### src/rtl/inv_twiddle_gen_pkg.sv
// Shared NTT constants and the twiddle-generator FSM state type.
package ntt_pkg;
  localparam int Q  = 65537;
  localparam int W  = 17;
  localparam int CW = 7;

  typedef enum logic [1:0] {
    IDLE = 2'd0,
    EMIT = 2'd1,
    MUL  = 2'd2
  } state_t;
endpackage

### src/rtl/inv_twiddle_gen_if.sv
// Control and output-stream bundle of the inverse twiddle generator.
// master = generator side, slave = controller/consumer side.
interface inv_twiddle_gen_if #(
  parameter int W  = ntt_pkg::W,
  parameter int CW = ntt_pkg::CW
) ();
  logic          start;
  logic [W-1:0]  base;
  logic [CW-1:0] count;
  logic          busy;
  logic          done;
  logic          out_valid;
  logic          out_ready;
  logic [W-1:0]  out_value;
  logic [CW-1:0] out_index;
  logic          out_last;

  modport master (
    input  start, base, count, out_ready,
    output busy, done, out_valid, out_value, out_index, out_last
  );

  modport slave (
    output start, base, count, out_ready,
    input  busy, done, out_valid, out_value, out_index, out_last
  );
endinterface

### src/rtl/inv_twiddle_gen_mod_mult_seq.sv
// Sequential modular multiplier: p = a*b mod Q, MSB-first double-and-add,
// one bit of b per cycle (W cycles). Operands must already be < Q.
module mod_mult_seq #(
  parameter int Q = ntt_pkg::Q,
  parameter int W = ntt_pkg::W
) (
  input  logic         clk,
  input  logic         rst,
  input  logic         start,
  input  logic [W-1:0] a,
  input  logic [W-1:0] b,
  output logic         busy,
  output logic         done,
  output logic [W-1:0] p
);
  localparam int          CNT_W = $clog2(W);
  localparam logic [W:0]  QV    = (W+1)'(Q);
  localparam logic [CNT_W-1:0] LAST = CNT_W'(W-1);

  logic [CNT_W-1:0] cnt;
  logic [W-1:0]     a_r;
  logic [W-1:0]     b_r;
  logic [W-1:0]     r;

  // Inputs are < Q, so each one-bit-wider intermediate needs at most one subtract.
  function automatic logic [W-1:0] dbl_mod(input logic [W-1:0] x);
    logic [W:0] t;
    t = {x, 1'b0};
    if (t >= QV) t = t - QV;
    return t[W-1:0];
  endfunction

  function automatic logic [W-1:0] add_mod(input logic [W-1:0] x, input logic [W-1:0] y);
    logic [W:0] t;
    t = {1'b0, x} + {1'b0, y};
    if (t >= QV) t = t - QV;
    return t[W-1:0];
  endfunction

  function automatic logic [W-1:0] step(input logic [W-1:0] acc, input logic [W-1:0] m,
                                        input logic bit_i);
    logic [W-1:0] d;
    d = dbl_mod(acc);
    return bit_i ? add_mod(d, m) : d;
  endfunction

  always_ff @(posedge clk or posedge rst) begin
    if (rst) begin
      busy <= 1'b0;
      done <= 1'b0;
      cnt  <= '0;
    end else begin
      done <= 1'b0;
      if (start && !busy) begin
        busy <= 1'b1;
        cnt  <= '0;
      end else if (busy) begin
        if (cnt == LAST) begin
          busy <= 1'b0;
          done <= 1'b1;
        end else begin
          cnt <= cnt + 1'b1;
        end
      end
    end
  end

  always_ff @(posedge clk) begin
    if (start && !busy) begin
      a_r <= a;
      b_r <= b;
      r   <= '0;
    end else if (busy) begin
      r   <= step(r, a_r, b_r[W-1]);
      b_r <= {b_r[W-2:0], 1'b0};
    end
  end

  assign p = r;
endmodule

### src/rtl/inv_twiddle_gen.sv
// Inverse twiddle generator: streams base^k mod Q for k = 0..count-1.
// Define TWIDDLE_GEN_DUP_EN to emit every power as two identical beats.
module inv_twiddle_gen #(
  parameter int Q  = ntt_pkg::Q,
  parameter int W  = ntt_pkg::W,
  parameter int CW = ntt_pkg::CW
) (
  input logic              clk,
  input logic              rst,
  inv_twiddle_gen_if.master tw
);
  import ntt_pkg::*;

  localparam logic [W:0] QV = (W+1)'(Q);

  state_t        state, state_n;
  logic [W-1:0]  acc;
  logic [W-1:0]  base_r;
  logic [CW-1:0] k;
  logic [CW-1:0] count_r;
  logic [CW-1:0] last_k;
  logic          done_r, done_n;
  logic          mul_start, mul_busy, mul_done;
  logic [W-1:0]  mul_p;
  logic          second, final_pow;

  function automatic logic [W-1:0] reduce_q(input logic [W-1:0] x);
    logic [W:0] t;
    t = {1'b0, x};
    if (t >= QV) t = t - QV;
    return t[W-1:0];
  endfunction

  // count==0 wraps to last_k = 2^CW-1, giving the full 2^CW powers.
  assign last_k    = count_r - 1'b1;
  assign final_pow = (k == last_k);

`ifdef TWIDDLE_GEN_DUP_EN
  logic phase;
  always_ff @(posedge clk or posedge rst) begin
    if (rst)                                 phase <= 1'b0;
    else if (state != EMIT)                  phase <= 1'b0;
    else if (tw.out_ready)                   phase <= ~phase;
  end
  assign second = phase;
`else
  assign second = 1'b1;
`endif

  always_ff @(posedge clk or posedge rst) begin
    if (rst) state <= IDLE;
    else     state <= state_n;
  end

  always_comb begin
    state_n   = state;
    mul_start = 1'b0;
    done_n    = 1'b0;
    case (state)
      IDLE: if (tw.start) state_n = EMIT;
      EMIT: begin
        if (tw.out_ready && second) begin
          if (final_pow) begin
            state_n = IDLE;
            done_n  = 1'b1;
          end else begin
            state_n   = MUL;
            mul_start = !mul_busy;
          end
        end
      end
      MUL:     if (mul_done) state_n = EMIT;
      default: state_n = IDLE;
    endcase
  end

  always_ff @(posedge clk or posedge rst) begin
    if (rst) begin
      acc     <= '0;
      base_r  <= '0;
      k       <= '0;
      count_r <= '0;
      done_r  <= 1'b0;
    end else begin
      done_r <= done_n;
      if (state == IDLE && tw.start) begin
        base_r  <= reduce_q(tw.base);
        acc     <= W'(1);
        k       <= '0;
        count_r <= tw.count;
      end else if (state == MUL && mul_done) begin
        acc <= mul_p;
        k   <= k + 1'b1;
      end
    end
  end

  mod_mult_seq #(.Q(Q), .W(W)) u_mul (
    .clk   (clk),
    .rst   (rst),
    .start (mul_start),
    .a     (acc),
    .b     (base_r),
    .busy  (mul_busy),
    .done  (mul_done),
    .p     (mul_p)
  );

  assign tw.busy      = (state != IDLE);
  assign tw.out_valid = (state == EMIT);
  assign tw.out_value = acc;
  assign tw.out_index = k;
  assign tw.out_last  = (state == EMIT) && final_pow && second;
  assign tw.done      = done_r;
endmodule

### src/flat_wrapper.sv
// flat-port wrapper written by rule: the top's interface ports become plain ports
module inv_twiddle_gen_flat import ntt_pkg::*;
#(
  parameter int Q  = ntt_pkg::Q,
  parameter int W  = ntt_pkg::W,
  parameter int CW = ntt_pkg::CW
)
  (clk, rst, tw_start, tw_base, tw_count, tw_out_ready, tw_busy, tw_done, tw_out_valid, tw_out_value, tw_out_index, tw_out_last);
  inv_twiddle_gen_if #(.W(W), .CW(CW)) tw_i ();
  input logic clk;
  input logic rst;
  input wire logic [$bits(tw_i.start)-1:0] tw_start;
  input wire logic [$bits(tw_i.base)-1:0] tw_base;
  input wire logic [$bits(tw_i.count)-1:0] tw_count;
  input wire logic [$bits(tw_i.out_ready)-1:0] tw_out_ready;
  output wire logic [$bits(tw_i.busy)-1:0] tw_busy;
  output wire logic [$bits(tw_i.done)-1:0] tw_done;
  output wire logic [$bits(tw_i.out_valid)-1:0] tw_out_valid;
  output wire logic [$bits(tw_i.out_value)-1:0] tw_out_value;
  output wire logic [$bits(tw_i.out_index)-1:0] tw_out_index;
  output wire logic [$bits(tw_i.out_last)-1:0] tw_out_last;
  assign tw_i.start = tw_start;
  assign tw_i.base = tw_base;
  assign tw_i.count = tw_count;
  assign tw_i.out_ready = tw_out_ready;
  assign tw_busy = tw_i.busy;
  assign tw_done = tw_i.done;
  assign tw_out_valid = tw_i.out_valid;
  assign tw_out_value = tw_i.out_value;
  assign tw_out_index = tw_i.out_index;
  assign tw_out_last = tw_i.out_last;
  inv_twiddle_gen #(.Q(Q), .W(W), .CW(CW)) u_core (.clk(clk), .rst(rst), .tw(tw_i));
endmodule
### config.mk
export PLATFORM = asap7
export DESIGN_NAME = inv_twiddle_gen_flat
export DESIGN_NICKNAME = d
export VERILOG_FILES = /design/src/rtl/inv_twiddle_gen_pkg.sv /design/src/rtl/inv_twiddle_gen_if.sv /design/src/rtl/inv_twiddle_gen_mod_mult_seq.sv /design/src/rtl/inv_twiddle_gen.sv /design/src/flat_wrapper.sv
export SDC_FILE = /design/constraint.sdc
export NUM_CORES = 1
export LEC_CHECK = 0
export BUFFER_PORTS_ARGS = -buffer_cell BUFx3_ASAP7_75t_R
export CORE_ASPECT_RATIO = 0.5
export CORE_UTILIZATION = 55
export CORNER = TC
export CTS_CLUSTER_SIZE = 40
export DETAILED_ROUTE_END_ITERATION = 6
export PLACE_DENSITY_LB_ADDON = 0.12
export SLEW_MARGIN = 10
export SYNTH_ARGS = -nofsm -noshare
export SYNTH_HDL_FRONTEND = slang
export SYNTH_SLANG_ARGS = --single-unit
### constraint.sdc
# times in ps, capacitances in fF
create_clock -name clk -period 660 [get_ports clk]
set_input_delay 66 -clock clk [delete_from_list [all_inputs] [get_ports clk]]
set_output_delay 66 -clock clk [all_outputs]
set_load 1 [all_outputs]
Yosys cells after proc, flatten, opt, wreduce, memory -nomap -nowiden
Index checks and enable logic that the tools add are counted.
{"block": "classes", "magnitude_cmp": 3, "n_reduce_logical": 11, "muxes": 32, "eq_ne": 8, "addsub": 7}
{"operator": "17-bit 2-to-1 mux", "n": 10}
{"operator": "17-bit subtractor (second input constant)", "n": 3}
{"operator": "18-bit by 17-bit greater-or-equal comparator with 1-bit output (second input constant)", "n": 2}
{"operator": "17-bit by 17-bit adder with 18-bit output", "n": 1}
{"operator": "17-bit greater-or-equal comparator (second input constant)", "n": 1}
{"operator": "5-bit 2-to-1 mux", "n": 3}
{"operator": "7-bit 2-to-1 mux", "n": 2}
{"operator": "1-bit 2-to-1 mux", "n": 12}
{"operator": "2-bit 2-to-1 mux", "n": 4}
{"operator": "7-bit by 1-bit adder with 7-bit output (second input constant)", "n": 1}
{"operator": "7-bit equality test", "n": 1}
{"operator": "7-bit by 1-bit subtractor with 7-bit output (second input constant)", "n": 1}
{"operator": "2-bit inequality test (second input constant)", "n": 3}
{"operator": "2-bit one-hot mux with 3 select lines", "n": 1}
{"operator": "2-bit nonzero test", "n": 3}
{"operator": "5-bit by 1-bit adder with 5-bit output (second input constant)", "n": 1}
{"operator": "5-bit equality test (second input constant)", "n": 1}
{"operator": "1-bit logical AND", "n": 4}
{"operator": "3-bit AND reduction", "n": 1}
{"operator": "2-bit by 1-bit equality test with 1-bit output (second input constant)", "n": 1}
{"operator": "2-bit equality test (second input constant)", "n": 1}
{"operator": "2-bit logical NOT", "n": 1}
{"operator": "2-bit by 1-bit inequality test with 1-bit output (second input constant)", "n": 1}
{"operator": "2-bit AND reduction", "n": 1}
{"operator": "1-bit logical NOT", "n": 1}
{"block": "totals", "out_inout_bits": 28, "wordCells": 73, "input_bits": 28, "register_bits": 109}

Longest topological paths before layout
Gate-level depths: netlist (run 1).
{"block": "logic_depth", "word_depth": 11, "mapped_depth": 18, "depth_no_buf": 15}

Hierarchy
A second synthesis (run 1) with hierarchy kept.
{"block": "hier_totals", "hier_cells": 970, "hier_area_um2": 125.067}
{"mod": "mod_mult_seq", "instances": 1, "area_each_um2": 84.724, "seq_area_each_um2": 17.525, "cells_each": 692}
{"mod": "inv_twiddle_gen", "instances": 1, "area_each_um2": 40.343, "seq_area_each_um2": 19.333, "cells_each": 278}

Least setup slack after synthesis (run 1)
OpenSTA, ideal clock, no wires.
{"block": "synth_timing", "path_kind": "reg-to-reg", "start": "reg u_core.u_mul.r[6] (netlist: u_core.u_mul.p[6])", "end": "reg u_core.u_mul.r[13] (netlist: u_core.u_mul.p[13])", "n_path_buf": 2, "arrival_ps": 623.0, "synth_period_minus_slack_ps": 629.8, "path_slack_ps": 30.2, "setup_ps": 6.8, "stages_incl_launch_ff": 18, "required_time_ps": 653.2, "path_cell_list": "DFFHQNx1 -> BUFx2 -> AND5x1 -> AO31x2 -> AND2x2 -> XNOR2x2 -> FAx1 -> AO211x2 -> AO21x1 -> XNOR2x2 -> OA211x2 -> OA211x2 -> NAND2x1 -> OR5x1 -> BUFx6f -> NAND2x1 -> OR5x1 -> OA211x2"}
{"block": "synth_between", "elab_chain_cells": 8, "word_cells_on_any_way": 10, "cone_classes": "add/sub (3); order compare (2); mux (5)"}
{"element": "start: declaration", "line_no": "inv_twiddle_gen_mod_mult_seq.sv:23", "text": "logic [W-1:0] r;"}
{"element": "start signal: assignment", "line_no": "inv_twiddle_gen_mod_mult_seq.sv:74", "text": "r <= step(r, a_r, b_r[W-1]);"}
{"element": "17-bit subtractor / 18-bit by 17-bit greater-or-equal comparator with 1-bit output (equally long branches)", "line_no": "inv_twiddle_gen_mod_mult_seq.sv:29", "text": "if (t >= QV) t = t - QV;"}
{"element": "17-bit 2-to-1 mux (*)", "line_no": "inv_twiddle_gen_mod_mult_seq.sv:29"}
{"element": "17-bit 2-to-1 mux (*)", "line_no": "inv_twiddle_gen_mod_mult_seq.sv:73", "text": "end else if (busy) begin"}
{"element": "17-bit 2-to-1 mux (*)", "line_no": "inv_twiddle_gen_mod_mult_seq.sv:69", "text": "if (start && !busy) begin"}
{"element": "17-bit by 17-bit adder with 18-bit output", "line_no": "inv_twiddle_gen_mod_mult_seq.sv:35", "text": "t = {1'b0, x} + {1'b0, y};"}
{"element": "17-bit subtractor / 18-bit by 17-bit greater-or-equal comparator with 1-bit output (equally long branches)", "line_no": "inv_twiddle_gen_mod_mult_seq.sv:36", "text": "if (t >= QV) t = t - QV;"}
{"element": "17-bit 2-to-1 mux", "line_no": "inv_twiddle_gen_mod_mult_seq.sv:36"}
{"element": "17-bit 2-to-1 mux (*)", "line_no": "inv_twiddle_gen_mod_mult_seq.sv:44", "text": "return bit_i ? add_mod(d, m) : d;"}
Every way passes the cells marked *; elsewhere a longest branch is shown, timed or not. The select of a mux whose other input is x is not followed.
A chain may end at the register's enable or synchronous reset.

Worst setup path after layout (run 1)
{"block": "layout_timing", "start": "reg u_core.u_mul.r[11] (netlist: u_core.u_mul.p[11])", "end": "reg u_core.u_mul.r[2] (netlist: u_core.u_mul.p[2])"}
{"block": "layout_between", "elab_chain_cells": 8, "word_cells_on_any_way": 10, "cone_classes": "add/sub (3); order compare (2); mux (5)"}
{"element": "18-bit by 17-bit greater-or-equal comparator with 1-bit output / 17-bit subtractor (equally long branches)", "line_no": "inv_twiddle_gen_mod_mult_seq.sv:29"}
{"element": "17-bit 2-to-1 mux (*)", "line_no": "inv_twiddle_gen_mod_mult_seq.sv:29"}
{"element": "17-bit 2-to-1 mux (*)", "line_no": "inv_twiddle_gen_mod_mult_seq.sv:73"}
{"element": "17-bit 2-to-1 mux (*)", "line_no": "inv_twiddle_gen_mod_mult_seq.sv:69"}
{"element": "17-bit by 17-bit adder with 18-bit output", "line_no": "inv_twiddle_gen_mod_mult_seq.sv:35"}
{"element": "17-bit subtractor / 18-bit by 17-bit greater-or-equal comparator with 1-bit output (equally long branches)", "line_no": "inv_twiddle_gen_mod_mult_seq.sv:36"}
{"element": "17-bit 2-to-1 mux", "line_no": "inv_twiddle_gen_mod_mult_seq.sv:36"}
{"element": "17-bit 2-to-1 mux (*)", "line_no": "inv_twiddle_gen_mod_mult_seq.sv:44"}
Marks and branches as above.

==> impl_metrics.tcl, run 1 <==
set metrics [dict create \
    dieArea_um2 285 \
    rr_worst_depth 15 \
    fillers 1135 \
    outcome "complete, no violations" \
    reg2reg_slack_ps 16 \
    syn_area_um2 120 \
    period_needed_ps 644 \
    fin_nets 1081 \
    wl_per_cell_um 2.31 \
    synth_ff_type "DFFASRHQNx1" \
    seq_area_um2 36.9 \
    io_buffer_count 55 \
    grt_overflow 0 \
    place_inst 1117 \
    rsz0062_at_grt "false" \
    p_total_w 0.00175 \
    ioPinCount 56 \
    p_int_w 0.000949 \
    powerDensity_mw_per_mm2 13400 \
    wl_um 2610 \
    cts.sinks 109 \
    cts_buffers 9 \
    grt_max_degree 59 \
    worst_setup_path_start_kind "register" \
    setup_violations 0 \
    drc_errors 0 \
    worst_setup_path_end_kind "register" \
    wl_m2_um 1070 \
    dr_wl_m4_um 291 \
    post-cts-setup-buffers 0 \
    pre_cts_ws_ps 4.97 \
    via_per_inst 8.16 \
    synth_area_leaders "DFFASRHQNx1, DFFHQNx1, NAND2x1" \
    switching_share 0.456 \
    ys_seq_elements 109 \
    final.setup.worst_slack_ps 16.1 \
    critPathRequiredTime_ps 718 \
    clkTransAtPathRegs_ps 35 \
    syn_area_per_cell_um2 0.126 \
    cp_max_fo 12 \
    wl_m3_um 1210 \
    fin_worst_skew_ps 6.34 \
    cpMostUsedCell "AND4x2" \
    yosysTopAreaCellShare 0.183 \
    drive_gt1_frac 0.324 \
    root_buffer "BUFx4" \
    holdBufCountCts 0 \
    tightest_slew_ps 263 \
    dr.pass1.iters 4 \
    place_hpwl_um 2010 \
    comb_power_share 0.699 \
    syn_inst 955 \
    fmax_ghz 1.55 \
    grt_pass1_vias 7984 \
    path_cells "BUFx3 > AND4x2 > AND4x2 > NOR2x2 > AND4x2 > OR4x1 > OR4x1 > AOI211x1 > OA31x2 > OR3x1 > OR5x2 > BUFx3 > AND3x1 > XNOR2x1 > AO21x1" \
    critPathTopFamily "simple AND/OR/NAND/NOR gates" \
    synth_commonest_cells "INVx1, NAND2x1, OA21x2, DFFASRHQNx1, AO21x1" \
    fin_util 0.609 \
    p_switching_w 0.000797 \
    num_antenna_cells 0 \
    drv_slew 0 \
    cts_buffer_depth 2 \
    yosys.area.top_type "DFFASRHQNx1" \
    postRouteAntennaNets 0 \
    yosysMostFrequentCell "INVx1" \
    hold_viol_final 0 \
    rows 38 \
    initial_core_util 0.561 \
    die_w_um 22.9 \
    async_flop_share 0.532 \
    slew_headroom 0.178 \
    seqPwrFrac 0.229 \
    hp-class "in2reg" \
    synth-seq-area-share 0.307 \
    p_leak_nw 100 \
    grt_pass1_wl_um 4050 \
    clkPwrFrac 0.071 \
    htree_levels 3 \
    slowest_delay_ps 61 \
    first_iter_violations 206 \
    insertion_delay_ps 71 \
    slowest_stage "DFFHQNx1" \
    maxCapViolations 0 \
    core_area_um2 214 \
    cp.depth 15 \
    whs_path_depth 2 \
    ys_types 52 \
    cts_tree "built" \
    max-vdd-ir-drop_mv 6.08 \
    place_congestion 0.627 \
    crit_arrival_ps 702 \
    multi_input_area_um2 73.6 \
    final-instance-count-excl-fill 1133 \
    die_y_um 12.4 \
    area_growth_pct 8.50 \
    vias 9248 \
    period_share 0.976 \
    finalSetupTns_ps 0 \
    ys_warn_count 1 \
    criticalPathCategory "reg2reg" \
    grt_usage 0.111 \
    crit_buf_inv 2 \
]
final cells by class:
cell class	instances	share of cell area
Timing Repair Buffer	80	0.0546
Clock inverter	5	0.00716
Clock buffer	11	0.0120
Sequential cell	109	0.283
Tie cell	58	0.0195
Inverter	123	0.0414
Tap cell	76	0.0170
Multi-Input combinational cell	671	0.565
power groups by stage:
| stage | registers [W] | clock network, W | logic [W] |
|---|---|---|---|
| after floorplan | 0.000377 | 0 | 0.00109 |
| after global placement | 0.000405 | 0 | 0.00120 |
| after detailed placement | 0.000407 | 0 | 0.00121 |
| after CTS | 0.000399 | 0.000126 | 0.00121 |
| after global routing | 0.000406 | 0.000131 | 0.00127 |
| final | 0.000401 | 0.000124 | 0.00122 |
timing repair:
item,in CTS,in global routing
endpoints found under the setup margin,0,7
gates resized for setup,0,1
endpoints found under the hold margin,0,0
final timing paths:
kind | startpoint | end
max | u_core.u_mul.p[11] | u_core.u_mul.p[2]
min | tw_out_ready | u_core.tw.done
max reg2reg | u_core.u_mul.p[11] | u_core.u_mul.p[2]
min reg2reg | u_core.base_r[8] | u_core.base_r[8]
max in group asynchronous | rst | u_core.tw.out_value[6]
min in group asynchronous | rst | u_core.tw.out_index[1]
through the flow:
stage | hold slack, ps | instance area [µm²]
after CTS | 4.42 | 130
after floorplan | 56.1 | 123
final | 7.68 | 130
after global placement | 58.4 | 128
after global routing | 1.77 | 130
after detailed placement | 58.9 | 128
state kept, by name, indices dropped and copies added, names as in the netlist:
signal	flops
u_core.u_mul.b_r	17
u_core.u_mul.a_r	17
u_core.u_mul.p	17
u_core.tw.done	1
u_core.base_r	17
u_core.u_mul.busy	1
u_core.count_r	7
u_core.tw.out_value	17
u_core.state	2
u_core.u_mul.done	1
u_core.u_mul.cnt	5
u_core.tw.out_index	7
routing by layer:
metal / GRT usage / vias up / part of all wire
M1: - / 3474 / -
M2: 0.275 / 5108 / 0.41
M3: 0.213 / 606 / 0.46
M4: 0.0355 / 60 / 0.11
M5: 0.0167 / 0 / 0.017
M6: 0 / 0 / 0
M7: 0 / - / 0
cells in the final DEF (no fill, tap or decap), types with 5 or more instances in the layout:
cell,Yosys,routed
OR3x1,44,44
NAND3x1,10,10
AND5x1,7,7
OR2x2,29,29
AO21x1,56,56
AO221x1,11,11
AND2x2,39,39
TIEHIx1,1,58
DFFASRHQNx1,58,58
OA211x2,30,30
INVx1,123,122
OR4x1,21,21
BUFx3,4,78
AND4x1,26,26
MAJx2,5,5
DFFHQNx1,51,51
AND3x1,55,55
NOR3x1,5,5
NOR2x1,20,20
OA21x2,61,61
BUFx4,0,9
AO22x1,17,17
AOI21x1,21,21
OAI21x1,25,25
XOR2x2,6,6
AO211x2,5,5
AO32x1,5,5
AOI211x1,5,5
XNOR2x2,40,40
NAND2x1,81,81
kinds of logic (layout without fill, tap and decap cells):
kind of cell / Yosys count / count (layout) / share of synthesized area
flops: 109 / 109 / 0.307
other cells: 1 / 58 / 0.000364
buf+inv: 174 / 219 / 0.0793
compound gates: 262 / 262 / 0.259
simple gates: 353 / 353 / 0.280
xor+xnor: 50 / 50 / 0.0673
fa+ha+maj: 6 / 6 / 0.00717
worst register-to-register path: stages (launching register included):
cell and delay (ps):
DFFHQNx1 61, BUFx3 29, AND4x2 45, AND4x2 53, NOR2x2 36, AND4x2 36, OR4x1 48, OR4x1 56
AOI211x1 36, OA31x2 40, OR3x1 34, OR5x2 50, BUFx3 33, AND3x1 30, XNOR2x1 24, AO21x1 20
(Power assumes the default switching activity.)
==> run 2, diff against run 1 <==
--- a/config.mk
+++ b/config.mk
@@ -15,4 +15,6 @@
 export SLEW_MARGIN = 10
 export SYNTH_ARGS = -nofsm -noshare
 export SYNTH_HDL_FRONTEND = slang
+export SYNTH_HIERARCHICAL = 1
+export SYNTH_MINIMUM_KEEP_SIZE = 0
 export SYNTH_SLANG_ARGS = --single-unit
==> impl_metrics.tcl, run 2 <==
set metrics [dict create \
    insertion_delay_ps 59 \
    seqPwrFrac 0.244 \
    ioPinCount 56 \
    first_iter_violations 291 \
    crit_arrival_ps 705 \
    period_share 0.985 \
    grt_pass1_vias 8355 \
    p_switching_w 0.000689 \
    syn_area_per_cell_um2 0.129 \
    fin_nets 1091 \
    yosys.area.top_type "DFFASRHQNx1" \
    drive_gt1_frac 0.332 \
    area_growth_pct 7.83 \
    drv_slew 0 \
    syn_area_um2 125 \
    worst_setup_path_end_kind "register" \
    slew_headroom 0.224 \
    final-instance-count-excl-fill 1145 \
    grt_pass1_wl_um 4250 \
    async_flop_share 0.532 \
    syn_inst 970 \
    max-vdd-ir-drop_mv 3.77 \
    layout_commonest_cell "INVx1" \
    rows 39 \
    rr_worst_depth 13 \
    clkPwrFrac 0.090 \
    fillers 1191 \
    vias 9479 \
    synth_area_leaders "DFFASRHQNx1, DFFHQNx1, XNOR2x2" \
    synth_comb_area_leader "compound AO/OA/AOI/OAI gates" \
    synthAdderAreaFrac 0.00688 \
    drc_errors 0 \
    period_needed_ps 650 \
    wl_per_cell_um 2.39 \
    ys_seq_elements 109 \
    p_int_w 0.000833 \
    cts_tree "built" \
    postRouteAntennaNets 0 \
    p_total_w 0.00152 \
    cts_buffers 9 \
    maxCapViolations 0 \
    die_y_um 12.7 \
    clkTransAtPathRegs_ps 23 \
    worst_setup_path_start_kind "register" \
    criticalPathCategory "reg2reg" \
    ys_types 48 \
    core_area_um2 224 \
    dieArea_um2 295 \
    cts.sinks 109 \
    r2r_start "u_core/u_mul/p[16]" \
    grt_usage 0.113 \
    setup_violations 0 \
    cp_max_fo 14 \
    via_per_inst 8.28 \
    place_inst 1129 \
    outcome "complete, no violations" \
    fin_worst_skew_ps 4.63 \
    fmax_ghz 1.54 \
    htree_levels 3 \
    post_cts_resized 0 \
    rsz0062_at_grt "false" \
    place_congestion 0.613 \
    initial_core_util 0.558 \
    die_w_um 23.3 \
    synth_commonest_cells "INVx1, NAND2x1, DFFASRHQNx1, AO21x1, AND3x1" \
    dr.pass1.iters 4 \
    yosysTopAreaCellShare 0.176 \
    synth-compound-area-share 0.274 \
    grt_overflow 0 \
    hold_viol_final 0 \
    critPathRequiredTime_ps 715 \
    tightest_slew_ps 248 \
    reg2reg_slack_ps 10 \
    num_antenna_cells 0 \
    synth_ff_type "DFFASRHQNx1" \
    place_hpwl_um 2000 \
    wl_um 2730 \
    synthXorXnorAreaFrac 0.0856 \
    comb_power_share 0.666 \
    switching_share 0.453 \
    io_buffer_count 55 \
    powerDensity_mw_per_mm2 11300 \
    ys_warn_count 34 \
    root_buffer "BUFx8" \
    grt_max_degree 52 \
    synth-simple-area-share 0.264 \
    final_cell_mix "INVx1, BUFx3, NAND2x1" \
    synth-seq-area-share 0.295 \
    yosysMostFrequentCell "INVx1" \
    hp-class "in2async" \
    p_leak_nw 108 \
    cts_buffer_depth 2 \
    r2r-end "u_core/u_mul/p[6]" \
]
==> run 2: final cells by class <==
cell class	instances	area [µm²]	share of cell area
tie	58	2.54	0.0188
timing repair buffer	83	7.26	0.0538
clock buffer	10	1.69	0.0125
tap	78	2.27	0.0169
multi-input combinational	700	78.9	0.585
clock inverter	6	0.919	0.00681
inverter	101	4.46	0.0331
sequential	109	36.9	0.273
==> run 2: timing repair <==
| action | in CTS | in global routing |
|---|---|---|
| hold buffers | 0 | 0 |
| setup buffers | 0 | 0 |
| setup endpoints to repair | 0 | 2 |
==> run 2: worst max-delay path: stages, from the launching register on <==
cell	delay, ps
DFFHQNx1	90
AND3x1	55
AND3x1	48
OR3x2	34
AOI221x1	52
OR4x1	59
OR3x1	32
OA211x2	35
XNOR2x2	37
OR4x1	44
OA21x2	44
OA211x2	43
XOR2x2	27
AO222x2	38
==> run 2: kinds of logic (layout without fill, tap and decap cells) <==
| logic type | Yosys count | count (layout) |
|---|---|---|
| and+or+nand+nor | 345 | 345 |
| AOI/OAI and AO/OA | 283 | 283 |
| buffers and inverters | 159 | 200 |
| DFF | 109 | 109 |
| xor gates and xnor gates | 66 | 66 |
| adders and majority gates | 6 | 6 |
| other | 2 | 58 |
==> run 2: per-stage QoR <==
step | hold slack, ps | setup slack, ps | cell area (µm²) | util | TNS [ps]
final | 12.7 | 9.76 | 135 | 0.602 | 0
after floorplan | 49.6 | -10.2 | 128 | - | -31.7
after global routing | 9.66 | 0.971 | 135 | 0.602 | 0
after detailed placement | 50.7 | 16.8 | 132 | 0.590 | 0
after CTS | 11.7 | 16.8 | 135 | 0.602 | 0
after global placement | 50.9 | 25.1 | 132 | 0.590 | 0
==> run 2: worst max-delay path by stage <==
| stage | from | to | slack (ps) | depth (start not counted) |
|---|---|---|---|---|
| after floorplan | u_core/u_mul/p[5] | u_core/u_mul/p[3] | -10 | 17 |
| after global placement | u_core/u_mul/p[3] | u_core/u_mul/p[6] | 25 | 16 |
| after detailed placement | u_core/u_mul/p[3] | u_core/u_mul/p[6] | 17 | 16 |
| after CTS | u_core/u_mul/p[10] | u_core/u_mul/p[6] | 17 | 16 |
| after global routing | u_core/u_mul/p[10] | u_core/u_mul/p[6] | 1 | 16 |
| final | u_core/u_mul/p[16] | u_core/u_mul/p[6] | 10 | 13 |
==> run 2: power by group through the flow <==
stage	clock [W]	combinational (W)	sequential [W]
6_report	0.000136	0.00101	0.000372
5_1_grt	0.000144	0.00105	0.000376
3_5_place_dp	0	0.00100	0.000378
2_1_floorplan	0	0.000917	0.000354
3_3_place_gp	0	0.000996	0.000377
4_1_cts	0.000137	0.00101	0.000371
==> run 2: routing by layer <==
metal,track usage,routed length [µm],vias to the layer above
M1,-,-,3586
M2,0.283,1110,5261
M3,0.216,1290,577
M4,0.0326,287,53
M5,0.0211,45,2
M6,0,1,0
M7,0,0,-
